[src/rtl/usb_bluejay_pkg.sv]
// usb_bluejay_pkg
// Shared state encoding, default line geometry and counter-width helper.
package usb_bluejay_pkg;

    localparam int DEF_DATA_W          = 32;
    localparam int DEF_WORDS_PER_LINE  = 40;
    localparam int DEF_LINES_PER_FRAME = 1024;

    typedef enum logic [1:0] {
        IDLE      = 2'd0,
        WAIT_LINE = 2'd1,
        STREAM    = 2'd2,
        GAP       = 2'd3
    } lstate_e;

    // Bits needed to hold the values 0..n-1, never less than one.
    function automatic int cnt_w(input int n);
        return (n <= 1) ? 1 : $clog2(n);
    endfunction

endpackage

[src/rtl/bluejay_geom_counter.sv]
// bluejay_geom_counter
// Word-in-line and line-in-frame counters with terminal flags.
module bluejay_geom_counter
    import usb_bluejay_pkg::*;
#(
    parameter int WORDS_PER_LINE  = DEF_WORDS_PER_LINE,
    parameter int LINES_PER_FRAME = DEF_LINES_PER_FRAME,
    localparam int WW = cnt_w(WORDS_PER_LINE),
    localparam int LW = cnt_w(LINES_PER_FRAME)
) (
    input  logic          clk,
    input  logic          reset,
    input  logic          word_inc,
    input  logic          word_clr,
    input  logic          line_inc,
    input  logic          line_clr,
    output logic [WW-1:0] word_cnt,
    output logic [LW-1:0] line_cnt,
    output logic          last_word,
    output logic          last_line
);

    localparam logic [WW-1:0] WORD_LAST = WW'(WORDS_PER_LINE - 1);
    localparam logic [LW-1:0] LINE_LAST = LW'(LINES_PER_FRAME - 1);

    assign last_word = (word_cnt == WORD_LAST);
    assign last_line = (line_cnt == LINE_LAST);

    // Word counter: clear has priority, increment holds at the terminal value.
    always_ff @(posedge clk) begin
        if (reset || word_clr)
            word_cnt <= '0;
        else if (word_inc && !last_word)
            word_cnt <= word_cnt + WW'(1);
    end

    // Line counter: same rules as the word counter.
    always_ff @(posedge clk) begin
        if (reset || line_clr)
            line_cnt <= '0;
        else if (line_inc && !last_line)
            line_cnt <= line_cnt + LW'(1);
    end

endmodule

[src/rtl/usb_bluejay_line_streamer.sv]
// usb_bluejay_line_streamer
// Drains the show-ahead USB FIFO into line-framed Bluejay bursts.
module usb_bluejay_line_streamer
    import usb_bluejay_pkg::*;
#(
    parameter int DATA_W          = DEF_DATA_W,
    parameter int WORDS_PER_LINE  = DEF_WORDS_PER_LINE,
    parameter int LINES_PER_FRAME = DEF_LINES_PER_FRAME,
    parameter int LINE_GAP        = 4,
    parameter int STALL_LIMIT     = 16,
    localparam int LW = cnt_w(LINES_PER_FRAME)
) (
    input  logic              clk_i,
    input  logic              reset_i,
    input  logic [DATA_W-1:0] data_i,
    input  logic              fifo_empty_i,
    output logic              fifo_output_enable_o,
    output logic              get_next_word_o,
    input  logic              next_frame_rdy_i,
    input  logic              next_line_rdy_i,
    output logic [DATA_W-1:0] data_o,
    output logic              data_valid_o,
    output logic              line_start_o,
    output logic              line_end_o,
    output logic              frame_end_o,
    output logic [LW-1:0]     line_count_o,
    output logic              underrun_o,
    output logic              busy_o
);

    localparam int WW = cnt_w(WORDS_PER_LINE);
    localparam int GW = cnt_w(LINE_GAP + 1);
    localparam int SW = cnt_w(STALL_LIMIT + 1);
    localparam logic [GW-1:0] GAP_LAST   = GW'((LINE_GAP > 0) ? LINE_GAP - 1 : 0);
    localparam logic [SW-1:0] STALL_TRIP = SW'(STALL_LIMIT - 1);
    localparam logic [SW-1:0] STALL_MAX  = SW'(STALL_LIMIT);

    lstate_e       state;
    logic [GW-1:0] gap_cnt;
    logic [SW-1:0] stall_cnt;
    logic [WW-1:0] word_cnt;
    logic          last_word;
    logic          last_line;
    logic          pop;
    logic          line_done;
    logic          frame_go;

    // Pop must react to the FIFO flag in the same cycle, so it stays combinational.
    assign pop       = (state == STREAM) && !fifo_empty_i && !reset_i;
    assign line_done = pop && last_word;
    assign frame_go  = (state == IDLE) && next_frame_rdy_i;

    assign get_next_word_o      = pop;
    assign fifo_output_enable_o = (state == WAIT_LINE) || (state == STREAM);
    assign busy_o               = (state != IDLE);

    bluejay_geom_counter #(
        .WORDS_PER_LINE  (WORDS_PER_LINE),
        .LINES_PER_FRAME (LINES_PER_FRAME)
    ) u_geom (
        .clk       (clk_i),
        .reset     (reset_i),
        .word_inc  (pop && !last_word),
        .word_clr  (line_done || frame_go),
        .line_inc  (line_done && !last_line),
        .line_clr  (frame_go),
        .word_cnt  (word_cnt),
        .line_cnt  (line_count_o),
        .last_word (last_word),
        .last_line (last_line)
    );

    // Frame/line sequencing: wait for the sink, stream one line, then idle gap.
    always_ff @(posedge clk_i) begin
        if (reset_i) begin
            state   <= IDLE;
            gap_cnt <= '0;
        end else begin
            unique case (state)
                IDLE: begin
                    if (next_frame_rdy_i)
                        state <= WAIT_LINE;
                end
                WAIT_LINE: begin
                    if (next_line_rdy_i && !fifo_empty_i)
                        state <= STREAM;
                end
                STREAM: begin
                    if (line_done) begin
                        gap_cnt <= '0;
                        if (last_line)
                            state <= IDLE;
                        else if (LINE_GAP == 0)
                            state <= WAIT_LINE;
                        else
                            state <= GAP;
                    end
                end
                GAP: begin
                    if (gap_cnt == GAP_LAST)
                        state <= WAIT_LINE;
                    else
                        gap_cnt <= gap_cnt + GW'(1);
                end
            endcase
        end
    end

    // Count consecutive starved cycles inside a line; underrun is sticky.
    always_ff @(posedge clk_i) begin
        if (reset_i) begin
            stall_cnt  <= '0;
            underrun_o <= 1'b0;
        end else if (state != STREAM || pop) begin
            stall_cnt <= '0;
        end else begin
            if (stall_cnt != STALL_MAX)
                stall_cnt <= stall_cnt + SW'(1);
            if (stall_cnt == STALL_TRIP)
                underrun_o <= 1'b1;
        end
    end

    // Output stage: popped word and its framing flags appear one cycle later.
    always_ff @(posedge clk_i) begin
        if (reset_i) begin
            data_o       <= '0;
            data_valid_o <= 1'b0;
            line_start_o <= 1'b0;
            line_end_o   <= 1'b0;
            frame_end_o  <= 1'b0;
        end else begin
            data_valid_o <= pop;
            line_start_o <= pop && (word_cnt == '0);
            line_end_o   <= line_done;
            frame_end_o  <= line_done && last_line;
            if (pop)
                data_o <= data_i;
        end
    end

endmodule

[config.mk]
export PLATFORM = asap7
export DESIGN_NAME = usb_bluejay_line_streamer
export DESIGN_NICKNAME = d
export VERILOG_FILES = /design/src/rtl/usb_bluejay_pkg.sv /design/src/rtl/bluejay_geom_counter.sv /design/src/rtl/usb_bluejay_line_streamer.sv
export SDC_FILE = /design/constraint.sdc
export NUM_CORES = 1
export LEC_CHECK = 0
export ABC_AREA = 1
export BUFFER_PORTS_ARGS = -buffer_cell BUFx2_ASAP7_75t_R
export CAP_MARGIN = 20
export CORE_MARGIN = 1.5
export CORE_UTILIZATION = 35
export CORNER = BC
export CTS_CLUSTER_DIAMETER = 50
export DETAILED_ROUTE_END_ITERATION = 12
export PLACE_DENSITY_LB_ADDON = 0.12
export SLEW_MARGIN = 40
export SYNTH_ARGS = -nofsm -noshare
export SYNTH_HDL_FRONTEND = slang
export SYNTH_SLANG_ARGS = --single-unit
[constraint.sdc]
# times in ps, capacitances in fF
create_clock -name clk_i -period 441 [get_ports clk_i]
set_input_delay 66.15 -clock clk_i [delete_from_list [all_inputs] [get_ports clk_i]]
set_output_delay 66.15 -clock clk_i [all_outputs]
set_load 0.5 [all_outputs]
==> results.json, run 1 <==
{
  "drc": 0,
  "postRouteAntennaNets": 0,
  "switching_power_uw": 163.2,
  "multi_input_area_sq_um": 19.97,
  "final_common_cell": "BUFx2",
  "rows": 40,
  "holdPathEnd": "data_o[11]$_SDFFE_PP0P_",
  "nFillCells": 612,
  "setup_viol": 0,
  "timing.final.crit_period_ps": 289.2,
  "drt_first_pass_iters": 3,
  "synth_comb_area_leader": "simple AND/OR/NAND/NOR gates",
  "area_growth_pct": 23.54,
  "grt_pass1_wl_mm": 1.324,
  "coreArea_sq_um": 117.8,
  "clock_sinks": 63,
  "grt_pass1_vias": 2781,
  "crit_path_cell_trace": "INVx2, NAND2x2, NOR3x2, BUFx2",
  "holdWs_ps": 32.81,
  "numPortBuffers": 86,
  "hold-path-cell-count": 2,
  "wirelength_microns": 830,
  "final_max_slew_viol_count": 0,
  "die_x_microns": 13.97,
  "wl_per_cell_microns": 1.631,
  "postCtsSetupRepairBufs": 0,
  "synthAdderAreaFrac": 0,
  "cp-end-kind": "output port",
  "insertion_delay_ps": 45,
  "avgViaCountPerCell": 5.695,
  "cellPowerDensity_nw_per_um2": 11310,
  "fin_ws_ps": 151.8,
  "timing.rr.end": "u_geom.line_cnt[5]$_SDFFE_PP0P_",
  "r2r-start": "state[1]$_SDFFE_PP0P_",
  "drt_iter0_markers": 51,
  "cp_slowest_cell": "NOR3x2",
  "r2r_cells": 8,
  "maxCapViolations": 0,
  "ys_seq_area_frac": 0.4361,
  "place_congestion": 0.5223,
  "regArea_sq_um": 18.37,
  "postCtsHoldBufs": 0,
  "dieArea_sq_um": 195.2,
  "io_pins": 87,
  "layout_common_cells": "BUFx2, INVx1, DFFHQNx1, AND3x1, AO21x1",
  "synth_cells": 337,
  "finalSetupTns_ps": 0,
  "root_buffer": "BUFx4",
  "clockPowerShare": 0.324,
  "grt.total_usage": 0.05294,
  "worst_pin_slew_ps": 131.1,
  "crit_path_max_fanout": 41,
  "start_util": 0.3576,
  "period_share": 0.6557,
  "clk_pin_slew_ps": 16,
  "synth_cell_type_count": 26,
  "yosysWarnings": 1,
  "cts_resized": 0,
  "wl_m4_microns": 65,
  "placed_cell_area_sq_um": 50.04,
  "grt_overflow": 0,
  "hpwl_microns": 615.8,
  "synth-compound-area-share": 0.1696,
  "p_comb_frac": 0.233,
  "worstSetupPathType": "flip-flop to output port",
  "cp.required_ps": 375,
  "cts_tree": "done",
  "n_antenna_cell": 0,
  "synth-seq-cells": 63,
  "syn_area_sq_um": 42.12,
  "m2_length_microns": 371,
  "syn_nets": 374,
  "rsz0062_at_grt": "false",
  "status": "completed",
  "grt_start_max_net_pins": 42,
  "power.leakage_uw": 0.03280,
  "cts_max_level": 3,
  "layout.nets": 462,
  "cts_made_buffers": 9,
  "dp_slack_ps": 166.5,
  "worstSetupStartpointType": "flip-flop",
  "p_int_uw": 425.1,
  "r2r_slack_ps": 177,
  "dr_wl_m3_microns": 349,
  "num_vias": 2899,
  "clock_path_buffers": 2,
  "fin_area_sq_um": 52.04,
  "dieHeight_microns": 13.97,
  "avgSynthCellArea_sq_um": 0.1250,
  "peakVddDrop_uv": 4329,
  "power_frac_seq": 0.443,
  "max_freq_mhz": 3458,
  "skew_ps": 2.428,
  "synth-simple-area-share": 0.2624,
  "finalHoldViolCount": 0,
  "max_stage_delay_ps": 55,
  "drive_gt1_frac": 0.3240,
  "synth_xor_area_frac": 0.04223,
  "cp.arrival_ps": 223,
  "slew_headroom": 0.5904,
  "netSwitchingFraction": 0.2774,
  "holdCritStartpoint": "data_i[11]",
  "hp-class": "input pin to flip-flop"
}
-- metrics by stage --
stage,utilization,total power [uW],instances
floorplan,-,370.9,337
global placement,0.4248,407.7,494
detailed placement,0.4248,407.7,494
CTS,0.4417,594.7,509
global route,0.4417,608.3,509
finish,0.4417,588.4,509
-- sequential cells by signal, summed over array words and instances (netlist names) --
name / cells
frame_end_o: 1
stall_cnt: 5
data_o: 32
line_end_o: 1
gap_cnt: 3
u_geom.word_cnt: 6
data_valid_o: 1
line_start_o: 1
u_geom.line_cnt: 10
underrun_o: 1
state: 2
-- power groups by stage --
stage | clock, uW | sequential, uW | combinational [uW]
global route | 201 | 261 | 147
CTS | 194 | 261 | 140
global placement | 0 | 268 | 139
finish | 191 | 260 | 137
detailed placement | 0 | 268 | 139
floorplan | 0 | 268 | 103
-- synthesized netlist by cell type --
library cell / number / share of area
NOR3x2: 1 / 0.0069
AND5x1: 1 / 0.0028
AND4x1: 1 / 0.0024
DFFHQNx1: 63 / 0.44
NOR3x1: 2 / 0.0076
OAI21x1: 7 / 0.019
AO21x1: 35 / 0.073
AND2x2: 8 / 0.017
NAND3x1: 2 / 0.0076
NOR2x1: 28 / 0.058
AND3x1: 35 / 0.073
INVx1: 63 / 0.065
INVx5: 1 / 0.0024
BUFx2: 7 / 0.012
BUFx3: 4 / 0.0083
XOR2x1: 1 / 0.0042
XOR2x2: 9 / 0.034
NAND2x1: 30 / 0.062
OR4x1: 1 / 0.0024
AOI21x1: 21 / 0.058
XNOR2x2: 1 / 0.0038
INVx2: 1 / 0.0014
OA21x2: 8 / 0.019
NOR2x2: 3 / 0.010
OR2x2: 1 / 0.0021
NAND2x2: 3 / 0.010
-- cell families (layout without fill, tap and decap cells) --
group / after synthesis / after routing
flip-flops: 63 / 63
AO/OA/AOI/OAI: 71 / 71
XOR/XNOR: 11 / 11
buffers and inverters: 76 / 168
AND/OR/NAND/NOR: 116 / 116
-- layout make-up --
cell class / instances / area share
Sequential cell: 63 / 0.3530
Tap cell: 80 / 0.04483
Timing Repair Buffer: 88 / 0.1238
Multi-Input combinational cell: 198 / 0.3839
Inverter: 65 / 0.05604
Clock inverter: 1 / 0.001401
Clock buffer: 14 / 0.03699
-- routing by layer --
metal | vias up | GRT usage | share of wire
M7 | - | 0 | 0
M6 | 0 | 0 | 0
M5 | 0 | 0.02680 | 0.052
M4 | 49 | 0.02205 | 0.078
M3 | 138 | 0.08963 | 0.42
M2 | 1484 | 0.1233 | 0.45
M1 | 1228 | - | -
-- worst max path at each step --
| stage | start | slack, ps | cells past startpoint | endpoint |
|---|---|---|---|---|
| detailed placement | reset_i | 166 | 7 | u_geom.line_cnt[3]$_SDFFE_PP0P_ |
| global placement | reset_i | 167 | 7 | u_geom.line_cnt[3]$_SDFFE_PP0P_ |
| floorplan | reset_i | 214 | 4 | get_next_word_o |
| CTS | state[1]$_SDFFE_PP0P_ | 148 | 4 | get_next_word_o |
| global route | state[1]$_SDFFE_PP0P_ | 139 | 4 | get_next_word_o |
| finish | state[1]$_SDFFE_PP0P_ | 152 | 4 | get_next_word_o |
-- critical path, delay by kind of cell, from the launching register on --
| family | cells | cell delay [ps] |
|---|---|---|
| buf+inv | 2 | 44 |
| simple gates | 2 | 79 |
| flops | 1 | 47 |
(Power assumes the default switching activity.)
==> run 2, diff against run 1 <==
--- a/config.mk
+++ b/config.mk
@@ -5,7 +5,7 @@
 export SDC_FILE = /design/constraint.sdc
 export NUM_CORES = 1
 export LEC_CHECK = 0
-export ABC_AREA = 1
+export ABC_AREA = 0
 export BUFFER_PORTS_ARGS = -buffer_cell BUFx2_ASAP7_75t_R
 export CAP_MARGIN = 20
 export CORE_MARGIN = 1.5
==> constraint.sdc (replaced) <==
# times in ps, capacitances in fF
create_clock -name clk_i -period 240 [get_ports clk_i]
set_input_delay 36 -clock clk_i [delete_from_list [all_inputs] [get_ports clk_i]]
set_output_delay 36 -clock clk_i [all_outputs]
set_load 0.5 [all_outputs]
==> run 2 against run 1 <==
Against the previous run:
- synthesized area shrank 8.0%
- clock power increased by 81%
- clock-buffer cell count is 1 higher
- clock skew grew 1.0 ps
- hold slack got worse by 21 ps
- combinational power is 41% lower
- non-clock buffer count up 38
- largest power group unchanged
- core utilization up 3.4 points
- first-iteration DRC count decreased by 29%
- synthesized cell count is 11% lower
==> results.json, run 2 <==
{
  "synth_cells": 300,
  "root_buffer": "BUFx2",
  "synth_common_cells": "DFFHQNx1, INVx1, OA21x2",
  "clk_pin_slew_ps": 24,
  "cts_tree": "done",
  "clockPowerShare": 0.413,
  "p_int_uw": 652.4,
  "power.leakage_uw": 0.03404,
  "yosys.area.top_type_share": 0.4740,
  "worst_pin_slew_ps": 84.38,
  "place_congestion": 0.4918,
  "avgViaCountPerCell": 5.845,
  "hpwl_microns": 585.7,
  "start_util": 0.3606,
  "switching_power_uw": 181.8,
  "dieArea_sq_um": 182.8,
  "cts_max_level": 3,
  "worstSetupStartpointType": "flip-flop",
  "largest_reg_flops": 32,
  "ys.flop_type": "DFFHQNx1",
  "die_x_microns": 13.52,
  "holdPathEnd": "underrun_o$_SDFFE_PP0P_",
  "p_comb_frac": 0.097,
  "slew_headroom": 0.7363,
  "max_freq_mhz": 4458,
  "synth_cell_type_count": 32,
  "n_antenna_cell": 0,
  "grt.total_usage": 0.05459,
  "rsz0062_at_grt": "false",
  "area_growth_pct": 31.90,
  "hp-class": "input pin to flip-flop",
  "yosys.area.top_type": "DFFHQNx1",
  "cp.required_ps": 204,
  "drt_iter0_markers": 36,
  "synthArstFlopShare": 0,
  "dr_wl_m3_microns": 347,
  "cp-end-kind": "output port",
  "finalHoldViolCount": 0,
  "dieHeight_microns": 13.52,
  "drc": 0,
  "synthTopCellsByArea": "DFFHQNx1, OA21x2, AO21x1",
  "io_pins": 87,
  "grt_pass1_vias": 2594,
  "clock_sinks": 63,
  "crit_path_max_fanout": 23,
  "grt_overflow": 0,
  "top_regs": "data_o x32, u_geom.line_cnt x10, u_geom.word_cnt x6",
  "cellPowerDensity_nw_per_um2": 16320,
  "maxCapViolations": 0,
  "rows": 38,
  "m2_length_microns": 387,
  "final_common_cell": "BUFx2",
  "timing.final.crit_period_ps": 224.3,
  "synth.most_common_cell": "DFFHQNx1",
  "insertion_delay_ps": 45,
  "yosysWarnings": 1,
  "syn_nets": 337,
  "syn_area_sq_um": 38.75,
  "synth-seq-cells": 63,
  "holdWs_ps": 11.38,
  "layout.nets": 459,
  "grt_pass1_wl_mm": 1.258,
  "wl_m4_microns": 66,
  "holdCritStartpoint": "reset_i",
  "postRouteAntennaNets": 0,
  "multi_input_area_sq_um": 16.56,
  "r2r-start": "u_geom.word_cnt[0]$_SDFFE_PP0P_",
  "numPortBuffers": 86,
  "nFillCells": 570,
  "final_max_slew_viol_count": 0,
  "p_total_uw": 834.2,
  "grt_start_max_net_pins": 33,
  "power_frac_seq": 0.490,
  "wirelength_microns": 843,
  "peakVddDrop_uv": 5757,
  "timing.rr.end": "u_geom.line_cnt[3]$_SDFFE_PP0P_",
  "ys_seq_area_frac": 0.4740,
  "drt_first_pass_iters": 5,
  "finalSetupTns_ps": 0,
  "num_vias": 2934,
  "hold-path-cell-count": 3,
  "cp.arrival_ps": 188,
  "skew_ps": 3.461,
  "r2r_cells": 5,
  "period_share": 0.9347,
  "avgSynthCellArea_sq_um": 0.1292,
  "status": "completed",
  "layout_common_cells": "BUFx2, DFFHQNx1, INVx1, OA21x2, AO21x1",
  "worstSetupPathType": "flip-flop to output port",
  "setup_viol": 0,
  "r2r_slack_ps": 30,
  "largest_register": "data_o",
  "drive_gt1_frac": 0.5023,
  "wl_per_cell_microns": 1.679,
  "cts_made_buffers": 9,
  "regArea_sq_um": 18.37,
  "clock_path_buffers": 2,
  "netSwitchingFraction": 0.2179,
  "coreArea_sq_um": 107.5
}
[run 2: cell types whose count changed after synthesis, sizes merged, moves of 4 or more]
cell | before | now
BUF | 11 | 15
AOI21 | 21 | 3
AND3 | 35 | 12
XOR2 | 10 | 4
INV | 65 | 59
NOR2 | 31 | 6
OR3 | 0 | 9
OR4 | 1 | 10
NAND2 | 33 | 8
OA211 | 0 | 4
OA21 | 8 | 38
OR2 | 1 | 8
[run 2: logic make-up after synthesis]
| group | synth area share |
|---|---|
| buffers and inverters | 0.09857 |
| AOI/OAI and AO/OA | 0.2318 |
| DFF | 0.4740 |
| xor gates and xnor gates | 0.02897 |
| and+or+nand+nor | 0.1667 |
[run 2: metal layers]
metal / vias to the layer above / GRT usage / part of all wire
M7: - / 0 / 0
M6: 0 / 0 / 0
M5: 0 / 0.02695 / 0.050
M4: 50 / 0.02689 / 0.078
M3: 136 / 0.08497 / 0.41
M2: 1521 / 0.1336 / 0.46
M1: 1227 / - / -
[run 2: metrics by stage]
| stage | std cells | util | cell area [sq um] | worst slack (ps) |
|---|---|---|---|---|
| after floorplan | 300 | - | 38.75 | 36.66 |
| after global placement | 453 | 0.4342 | 46.67 | 28.18 |
| after detailed placement | 453 | 0.4342 | 46.67 | 26.49 |
| after CTS | 470 | 0.4539 | 48.78 | 19.45 |
| after global routing | 502 | 0.4756 | 51.12 | 7.743 |
| final | 502 | 0.4756 | 51.12 | 15.67 |
[run 2: power by group through the flow]
stage	sequential, uW	clock [uW]	combinational (uW)
floorplan	425	0	42.2
finish	409	345	80.8
CTS	409	351	69.8
global route	409	364	85.1
detailed placement	425	0	68.9
global placement	425	0	68.7
[run 2: how the worst max path moves through the flow]
| stage | from | endpoint | slack, ps |
|---|---|---|---|
| finish | state[0]$_SDFFE_PP0P_ | get_next_word_o | 16 |
| global route | state[0]$_SDFFE_PP0P_ | get_next_word_o | 8 |
| CTS | state[0]$_SDFFE_PP0P_ | get_next_word_o | 19 |
| detailed placement | reset_i | u_geom.line_cnt[7]$_SDFFE_PP0P_ | 26 |
| global placement | reset_i | u_geom.line_cnt[7]$_SDFFE_PP0P_ | 28 |
| floorplan | u_geom.word_cnt[0]$_SDFFE_PP0P_ | u_geom.line_cnt[3]$_SDFFE_PP0P_ | 37 |
[run 2: worst max-delay path, stage by stage, from the launching register on]
cell	delay, ps
DFFHQNx1	44
INVx2	9
OR4x1	34
INVx3	10
BUFx6f	18
BUFx2	18
[run 2: final cells by class]
type / instances / share of cell area
clock buffer: 15 / 0.03793
multi-input combinational: 163 / 0.3240
timing repair buffer: 126 / 0.1840
sequential: 63 / 0.3594
inverter: 59 / 0.05134
tap: 76 / 0.04335
[run 2: what timing repair did]
item	4_1_cts	5_1_grt
hold buffers	1	32
hold endpoints to repair	1	32
endpoints found under the setup margin	1	0
gates resized for setup	1	0
setup buffers	1	0
